File: src/rtl/queue_pkg.sv
// Shared helpers for the stream blocks (queue, repack, unpack).
// Handshake: a word moves when stb && rdy at a rising clk edge.
package queue_pkg;

    // stb/rdy handshake used by every stream port in this datapath:
    //   the producer raises stb with data and holds both until rdy;
    //   the consumer raises rdy when it can take a word;
    //   a transfer happens on a rising clk edge where stb && rdy;
    //   stb never depends combinationally on rdy.

    // Ceiling log2, used for pointer and count widths.
    function automatic int clog2(input int n);
        int r;
        int v;
        r = 0;
        v = 1;
        while (v < n) begin
            v = v << 1;
            r = r + 1;
        end
        return r;
    endfunction

endpackage

File: src/rtl/queue_ram.sv
// Storage for queue: 2**D x W, synchronous write, registered look-ahead read.
// Write-to-read-address collisions forward the write data into the read register.
module queue_ram
    import queue_pkg::*;
#(
    parameter int W = 8,
    parameter int D = 4
) (
    input  logic         clk,
    input  logic         rst,
    input  logic         we_i,
    input  logic [D-1:0] waddr_i,
    input  logic [W-1:0] wdata_i,
    input  logic         re_i,
    input  logic [D-1:0] raddr_i,
    output logic [W-1:0] rdata_o
);

    localparam int N = 1 << D;

    logic [W-1:0] mem_q [N];
    logic [W-1:0] rdata_q;
    logic [W-1:0] rdata_d;

    // Array contents are never reset so the array maps to block RAM.
    always_ff @(posedge clk) begin
        if (we_i) begin
            mem_q[waddr_i] <= wdata_i;
        end
    end

    // Next head word: forward the write if it lands on the read address.
    always_comb begin
        rdata_d = rdata_q;
        if (re_i) begin
            if (we_i && (waddr_i == raddr_i)) begin
                rdata_d = wdata_i;
            end else begin
                rdata_d = mem_q[raddr_i];
            end
        end
    end

    // Read register only loads when a valid head exists, keeping it X-free.
    always_ff @(posedge clk) begin
        if (rst) begin
            rdata_q <= '0;
        end else begin
            rdata_q <= rdata_d;
        end
    end

    assign rdata_o = rdata_q;

endmodule

File: src/rtl/queue.sv
// Synchronous stb/rdy stream FIFO, 2**D words of W bits.
// Optional macro QUEUE_LEVEL_EN adds the lvl fill-level output.
module queue
    import queue_pkg::*;
#(
    parameter int W = 8,
    parameter int D = 4
) (
    input  logic         clk,
    input  logic         rst,
    input  logic         s_stb,
    input  logic [W-1:0] s_dat,
    output logic         s_rdy,
    output logic         m_stb,
    output logic [W-1:0] m_dat,
    input  logic         m_rdy
`ifdef QUEUE_LEVEL_EN
   ,output logic [D:0]   lvl
`endif
);

    localparam int DEPTH = 1 << D;
    localparam int AW = clog2(DEPTH);
    localparam logic [AW:0] FULL = (AW + 1)'(DEPTH);

    logic [AW-1:0] wr_ptr_q;
    logic [AW-1:0] wr_ptr_d;
    logic [AW-1:0] rd_ptr_q;
    logic [AW-1:0] rd_ptr_d;
    logic [AW:0]   cnt_q;
    logic [AW:0]   cnt_d;
    logic          push;
    logic          pop;
    logic          ram_we;
    logic          ram_re;

    // Flags come straight from the count register.
    assign s_rdy = (cnt_q != FULL);
    assign m_stb = (cnt_q != '0);

    assign push = s_stb && s_rdy;
    assign pop  = m_stb && m_rdy;

    // Pointer and count next-state.
    always_comb begin
        wr_ptr_d = wr_ptr_q;
        rd_ptr_d = rd_ptr_q;
        cnt_d    = cnt_q;
        if (push) begin
            wr_ptr_d = wr_ptr_q + AW'(1);
        end
        if (pop) begin
            rd_ptr_d = rd_ptr_q + AW'(1);
        end
        unique case ({push, pop})
            2'b10:   cnt_d = cnt_q + (AW + 1)'(1);
            2'b01:   cnt_d = cnt_q - (AW + 1)'(1);
            default: cnt_d = cnt_q;
        endcase
    end

    // Pointer and count registers; reset drops all queued words.
    always_ff @(posedge clk) begin
        if (rst) begin
            wr_ptr_q <= '0;
            rd_ptr_q <= '0;
            cnt_q    <= '0;
        end else begin
            wr_ptr_q <= wr_ptr_d;
            rd_ptr_q <= rd_ptr_d;
            cnt_q    <= cnt_d;
        end
    end

    // Head reloads when it advances, or when the first word enters an
    // empty queue; only while a next head actually exists.
    assign ram_we = push && !rst;
    assign ram_re = !rst && (cnt_d != '0) && (pop || (cnt_q == '0));

    queue_ram #(
        .W (W),
        .D (AW)
    ) u_ram (
        .clk     (clk),
        .rst     (rst),
        .we_i    (ram_we),
        .waddr_i (wr_ptr_q),
        .wdata_i (s_dat),
        .re_i    (ram_re),
        .raddr_i (rd_ptr_d),
        .rdata_o (m_dat)
    );

`ifdef QUEUE_LEVEL_EN
    assign lvl = cnt_q;
`endif

endmodule
File: config.mk
export PLATFORM = ihp-sg13g2
export DESIGN_NAME = queue
export DESIGN_NICKNAME = d
export VERILOG_FILES = /design/src/rtl/queue_pkg.sv /design/src/rtl/queue_ram.sv /design/src/rtl/queue.sv
export SDC_FILE = /design/constraint.sdc
export NUM_CORES = 1
export LEC_CHECK = 0
export ABC_AREA = 1
export BUFFER_PORTS_ARGS = -buffer_cell sg13g2_buf_2
export CORE_UTILIZATION = 61
export DETAILED_ROUTE_END_ITERATION = 6
export GPL_TIMING_DRIVEN = 0
export PLACE_DENSITY = 0.82
export SETUP_SLACK_MARGIN = 0.15
export SYNTH_ARGS = -nofsm -noshare
export SYNTH_HDL_FRONTEND = slang
export SYNTH_SLANG_ARGS = --single-unit
File: constraint.sdc
create_clock -name clk -period 2.15 [get_ports clk]
set_clock_uncertainty 0.05 [all_clocks]
set_input_delay 0 -clock clk [delete_from_list [all_inputs] [get_ports clk]]
set_output_delay 0 -clock clk [all_outputs]
set_load 0.02 [all_outputs]
==> impl_metrics.tcl, run 1 <==
set metrics [dict create \
    grt_util_all_layers_pct 12.85 \
    crit_arrival_ns 2.25 \
    drcViolationCount 0 \
    coreArea_um2 22080 \
    drt-pass1-iter-count 5 \
    p_sw_share_pct 26.44 \
    crit_path_max_fanout 8 \
    viasPerCell 6.240 \
    crit_top_cell "buf_8" \
    power.internal_w 0.007675 \
    finalNetCount 1257 \
    grt_pass1_vias 7093 \
    place.gp.congestion 0.4672 \
    p_sw_w 0.002759 \
    rsz0062_at_grt "yes" \
    ff2ff_path_depth 21 \
    dieArea_um2 34380 \
    relSlewSlack_pct 86.17 \
    final_common_cell "nand2_1" \
    hp-class "input port to flop" \
    pre_cts_ws_ns -0.4606 \
    synth_flop_cell "dfrbpq_1" \
    max-clock-path-buffers 3 \
    period_needed_ns 2.051 \
    yosysWarnings 1 \
    wl_metal4_um 3480 \
    peakVddDrop_mv 22.63 \
    holdPathStages 6 \
    multi_input_area_um2 5900 \
    vias 7825 \
    grt_max_degree 17 \
    h-tree-depth 5 \
    hold_viol 0 \
    setup-violations-final 0 \
    io_pins 22 \
    seqPwrFrac_pct 42.5 \
    initial_core_util_pct 62.52 \
    avgRoutedWirePerCell_um 28.41 \
    antenna_found_initial 0 \
    outcome "finished, violations left" \
    crit_path_start "cnt_q[0]" \
    io_buffers 20 \
    clkPwrFrac_pct 31.0 \
    holdCritStartpoint "m_rdy" \
    synthesis.area_um2 13800 \
    regToRegStartpoint "cnt_q[0]" \
    regToRegSetupSlack_ns 0.1 \
    hold_path_end "u_ram.rdata_o[4]" \
    grt_pass1_wl_um 49330 \
    r2r_end "u_ram.rdata_o[0]" \
    end_kind "flop" \
    die-height_um 185.4 \
    ys_seq_area_share_pct 52.89 \
    crit_chain "buf_8 -> nor2_2 -> nand3_1 -> nand3_1 -> nor2_2 -> nand2_2 -> buf_8 -> nand2_2 -> buf_8 -> buf_16 -> buf_4 -> buf_16 -> buf_8 -> buf_8 -> a21oi_1 -> o21ai_1 -> nand3_1 -> nand3_1 -> a21oi_2 -> nor2_2 -> nor2b_1" \
    final_cell_mix "nand2_1 (195), tiehi (149), dfrbpq_1 (148)" \
    pwr_density_cell_nw_per_um2 571.1 \
    wl_metal2_um 17230 \
    p_leak_nw 386.8 \
    fmax_mhz 487.5 \
    path_class "flop to flop" \
    clock_sinks 149 \
    syn_area_per_cell_um2 15.07 \
    nFillCells 794 \
    syn_inst 916 \
    numCtsBuffers 49 \
    drive_above_1_share_pct 13.96 \
    drtIter0Drc 683 \
    routed_wl_um 35630 \
    top_usage_layer "Metal2" \
    dp_hpwl_um 23890 \
    path_clk_slew_ns 0.03 \
    use_metal4_pct 1.031 \
    antenna_left 0 \
    insertion_delay_ns 0.37 \
    ys_ff_latch 149 \
    regArea_um2 7301 \
    cp_data_required_time_ns 2.35 \
    synth.distinct_cells 26 \
    overflow 0 \
    n_antenna_cell 0 \
    grt_use_metal3_pct 19.71 \
    drv_fanout 1 \
    drv_cap 0 \
    rows 39 \
    critPathLaunchType "flop" \
    clockRootBuffer "buf_8" \
    violations "max-fanout violations" \
    report.final.slew_viol_count 0 \
    finalCritPeriodShare_pct 95.41 \
    setup_tns_ns 0 \
    fin_ws_ns 0.09869 \
    grtUsagemetal2_pct 31.79 \
    cts_tree "built" \
    crit_path_top_delay_cell "dfrbpq_1" \
    combPwrFrac_pct 26.5 \
    tightest_slew_ns 0.3468 \
    cpPeakStageDelay_ns 0.18 \
    metal3_length_um 14630 \
    taps 0 \
    chipWidth_um 185.4 \
    area_delta_synth_final_pct 32.38 \
]
==> per-stage QoR <==
stage	util, %	area [um^2]	hold WS (ns)	instances	power [W]
after floorplan	-	14880	0.1168	1064	0.005835
after global placement	68.20	15060	0.1454	1084	0.006349
after detailed placement	70.04	15460	0.1575	1140	0.006510
after CTS	79.27	17500	0.04273	1217	0.009948
after global routing	82.76	18270	0.1044	1254	0.01077
final	82.76	18270	0.09879	1254	0.01043
==> Yosys cell counts, types with 2 or more instances <==
cell type	n	area, um^2
nand2_1	217	1575
dfrbpq_1	149	7299
o21ai_1	134	1216
nand3_1	132	1198
nand2b_1	58	526.2
buf_1	50	362.9
inv_1	42	228.6
nand3b_1	38	482.6
nor2_1	35	254.0
a21oi_1	13	117.9
nor3_1	8	72.58
buf_2	7	63.50
xnor2_1	7	101.6
nand2_2	6	65.32
buf_4	4	58.06
inv_2	3	21.77
nor2b_1	3	27.22
xor2_1	2	29.03
==> area by class of cell <==
cell class	instances	share of cell area (%)
Inverter	46	1.450
Buffer	61	3.625
Tie cell	149	5.919
Sequential cell	149	39.96
Clock buffer	49	8.232
Clock inverter	11	0.3277
Timing Repair Buffer	130	8.193
Multi-Input combinational cell	659	32.29
==> per-layer routing <==
metal | share of wire [%] | up-vias
Metal2 | 48 | 3645
Metal5 | 0.77 | -
Metal3 | 41 | 472
Metal1 | - | 3687
Metal4 | 9.8 | 21
==> registers in the layout, summed over array words and instances (netlist names) <==
name           count
u_ram.mem_q      128
u_ram.rdata_o      8
cnt_q              5
wr_ptr_q           4
rd_ptr_q           4
==> worst max-delay path, delay by kind of cell, from the launching register on <==
kind	cells	cell delay, ns
flip-flops	1	0.18
AND/OR/NAND/NOR	10	0.74
buffers and inverters	8	0.66
AO/OA/AOI/OAI	3	0.30
==> what timing repair did <==
action | 4_1_cts | 5_1_grt
hold buffers | 11 | 0
resized for setup | 52 | 78
endpoints found under the setup margin | 25 | 114
setup buffers | 6 | 37
cloned | 0 | 0
pin swaps | 14 | 44
endpoints found under the hold margin | 62 | 0
==> logic make-up after synthesis <==
logic type	after synthesis	synth area share [%]
XOR/XNOR	9	0.9465
other	1	0.05258
AO/OA/AOI/OAI	148	9.767
buffers and inverters	107	5.403
flip-flops	149	52.89
AND/OR/NAND/NOR	502	30.95
==> worst max-delay path by stage <==
stage | cells past startpoint | to
floorplan | 18 | u_ram.rdata_o[4]
global placement | 16 | u_ram.rdata_o[3]
detailed placement | 19 | u_ram.rdata_o[0]
CTS | 13 | u_ram.mem_q[13][3]
global route | 18 | u_ram.rdata_o[0]
finish | 21 | u_ram.rdata_o[0]
==> power by group through the flow <==
stage                     logic, W  clock network, W  registers [W]
after floorplan            0.00140                 0        0.00444
after global placement     0.00191                 0        0.00444
after detailed placement   0.00206                 0        0.00445
after CTS                  0.00232           0.00321        0.00442
after global routing       0.00296           0.00336        0.00445
final                      0.00276           0.00323        0.00443
Note: power is estimated with default switching activity, not from simulation.
==> run 2: changes to the inputs <==
--- a/config.mk
+++ b/config.mk
@@ -7,11 +7,13 @@
 export LEC_CHECK = 0
 export ABC_AREA = 1
 export BUFFER_PORTS_ARGS = -buffer_cell sg13g2_buf_2
-export CORE_UTILIZATION = 61
+export CORE_UTILIZATION = 62
 export DETAILED_ROUTE_END_ITERATION = 6
 export GPL_TIMING_DRIVEN = 0
-export PLACE_DENSITY = 0.82
+export PLACE_DENSITY = 0.83
 export SETUP_SLACK_MARGIN = 0.15
+export SLEW_MARGIN = 20
 export SYNTH_ARGS = -nofsm -noshare
 export SYNTH_HDL_FRONTEND = slang
+export SYNTH_HIERARCHICAL = 1
 export SYNTH_SLANG_ARGS = --single-unit
==> constraint.sdc (replaced) <==
create_clock -name clk -period 2.15 [get_ports clk]
set_clock_uncertainty 0.05 [all_clocks]
set_input_delay 0.3225 -clock clk [delete_from_list [all_inputs] [get_ports clk]]
set_output_delay 0.3225 -clock clk [all_outputs]
set_load 0.02 [all_outputs]
==> impl_metrics.tcl, run 2 <==
set metrics [dict create \
    insertion_delay_ns 0.37 \
    critPathLaunchType "flop" \
    dp_hpwl_um 24430 \
    synth.distinct_cells 31 \
    pre_cts_ws_ns -0.3333 \
    ff2ff_path_depth 11 \
    clkPwrFrac_pct 31.9 \
    grt_max_degree 17 \
    synthesis.area_um2 14320 \
    multi_input_area_um2 5763 \
    tightest_slew_ns 0.3459 \
    peakVddDrop_mv 9.233 \
    yosysWarnings 4 \
    holdPathStages 3 \
    drtIter0Drc 797 \
    die-height_um 187.0 \
    clockRootBuffer "buf_8" \
    path_clk_slew_ns 0.02 \
    grt_util_all_layers_pct 13.15 \
    drcViolationCount 0 \
    numCtsBuffers 49 \
    dieArea_um2 34960 \
    routed_wl_um 34210 \
    finalNetCount 1280 \
    crit_path_top_delay_cell "nor3_2" \
    p_leak_nw 405.2 \
    avgRoutedWirePerCell_um 26.79 \
    crit_cells 11 \
    coreArea_um2 22360 \
    period_needed_ns 1.919 \
    io_buffers 21 \
    path_delay_family "simple AND/OR/NAND/NOR gates" \
    path_class "flop to flop" \
    viasPerCell 5.952 \
    syn_area_per_cell_um2 14.64 \
    area_delta_synth_final_pct 26.79 \
    ys_ff_latch 149 \
    regMostFlops "u_ram/mem_q" \
    drive_above_1_share_pct 16.91 \
    drv_fanout 1 \
    combPwrFrac_pct 24.9 \
    violations "max-fanout violations" \
    antenna_found_initial 0 \
    cts_tree "built" \
    report.final.slew_viol_count 0 \
    final_cell_mix "nand2_1 (230), tiehi (149), dfrbpq_1 (144)" \
    h-tree-depth 5 \
    fin_ws_ns 0.2313 \
    vias 7601 \
    regArea_um2 7308 \
    drv_cap 0 \
    hold_viol 0 \
    setup-violations-final 0 \
    n_antenna_cell 0 \
    outcome "finished, violations left" \
    crit_chain "nor2_2 -> nand3_1 -> nand2_2 -> buf_1 -> nor2_1 -> inv_1 -> nor3_2 -> nand2_2 -> buf_4 -> buf_1 -> o21ai_1" \
    fmax_mhz 521.2 \
    relSlewSlack_pct 86.20 \
    overflow 0 \
    finalPower_w 0.01010 \
    end_kind "flop" \
    taps 0 \
    final_common_cell "nand2_1" \
    synth_most_common_cell "nand2_1" \
    seqPwrFrac_pct 43.2 \
    largest_reg_flops 128 \
    power.internal_w 0.007464 \
    synthTopCellsByCount "nand2_1 (236), dfrbpq_1 (149), o21ai_1 (129), inv_1 (104), nand3_1 (100)" \
    grt_pass1_wl_um 50750 \
    nFillCells 865 \
    rows 39 \
    crit_arrival_ns 2.09 \
    cts_hold_buffers 0 \
    synth_flop_cell "dfrbpq_1" \
    place.gp.congestion 0.5074 \
    cpPeakStageDelay_ns 0.31 \
    cp_data_required_time_ns 2.32 \
    p_sw_w 0.002634 \
    chipWidth_um 187.0 \
    hp-class "input port to flop" \
    io_pins 22 \
    initial_core_util_pct 64.04 \
    max-clock-path-buffers 3 \
    p_sw_share_pct 26.08 \
    ys_seq_area_share_pct 50.98 \
    pwr_density_cell_nw_per_um2 556.2 \
    syn_inst 978 \
    drt-pass1-iter-count 5 \
    synth_area_leader_cell "dfrbpq_1" \
    crit_buf_inv 4 \
    rsz0062_at_grt "yes" \
    synth_top_area_share_pct 50.98 \
    synth_area_leaders "dfrbpq_1 (51%), nand2_1 (12%), o21ai_1 (8.2%), nand3_1 (6.3%), inv_1 (4.0%)" \
    crit_path_max_fanout 8 \
    clock_sinks 149 \
    grt_pass1_vias 7256 \
    finalCritPeriodShare_pct 89.24 \
    antenna_left 0 \
]
## run 2: cell types whose count changed after synthesis, sizes merged, moves of 3 or more
cell | before | now
o21ai | 134 | 129
nor3 | 9 | 6
nand2 | 223 | 270
inv | 46 | 111
nor2b | 3 | 14
nor2 | 36 | 46
nand3 | 132 | 100
nand3b | 38 | 5
buf | 61 | 54
xnor2 | 7 | 4
a21oi | 14 | 40
and2 | 0 | 4
nand2b | 58 | 40
## run 2: routing by layer
metal	track usage, %	wire length [um]	vias to the layer above	part of all wire, %
Metal5	0	187	-	0.55
Metal2	32.47	16060	3411	47
Metal4	1.271	3663	21	11
Metal3	20.24	14300	500	42
Metal1	-	-	3669	-
## run 2: final timing paths
kind                   endpoint  slack (ns)                from
min          u_ram/mem_q[14][3]        0.08            s_dat[3]
max reg2reg  u_ram/mem_q[13][5]        0.23            cnt_q[2]
max          u_ram/mem_q[13][5]        0.23            cnt_q[2]
min reg2reg  u_ram/mem_q[12][5]        0.24  u_ram/mem_q[12][5]
## run 2: per-stage QoR
stage	TNS [ns]	hold WS (ns)	instance area (um^2)	std cells	util [%]
final	0	0.08416	18150	1277	81.19
after global routing	0	0.06355	18150	1277	81.19
after CTS	0	0.06389	17700	1263	79.16
after detailed placement	-2.359	0.2300	15950	1198	71.35
after global placement	0	0.2246	15580	1146	69.66
after floorplan	0	0.2104	15390	1125	-
## run 2: logic make-up after synthesis
group / after synthesis / share of synthesized area [%]
buf+inv: 165 / 8.933
simple gates: 487 / 28.33
compound gates: 170 / 11.15
other cells: 2 / 0.1014
xor+xnor: 5 / 0.5068
flops: 149 / 50.98
## run 2: cell type report
cell class,instances,share of cell area [%]
buffer,54,4.197
clock buffer,49,8.285
clock inverter,11,0.3298
inverter,111,3.588
multi-input combinational,662,31.74
sequential,149,40.26
tie,149,5.956
timing repair buffer,92,5.647
## run 2: what timing repair did
action / in CTS / in global routing
setup buffers: 5 / 14
hold endpoints to repair: 0 / 0
resized for setup: 39 / 50
endpoints found under the setup margin: 8 / 8
gates cloned: 0 / 0
pin swaps: 6 / 35
## run 2: power by group through the flow
stage,clock network (W),logic (W),registers (W)
2_1_floorplan,0,0.00146,0.00437
3_3_place_gp,0,0.00198,0.00437
3_5_place_dp,0,0.00215,0.00438
4_1_cts,0.00322,0.00224,0.00436
5_1_grt,0.00335,0.00271,0.00438
6_report,0.00322,0.00251,0.00436
## run 2: tightest hold or removal path, stage by stage
cell	delay (ns)
buf_2	0.06
nand2_1	0.04
o21ai_1	0.04
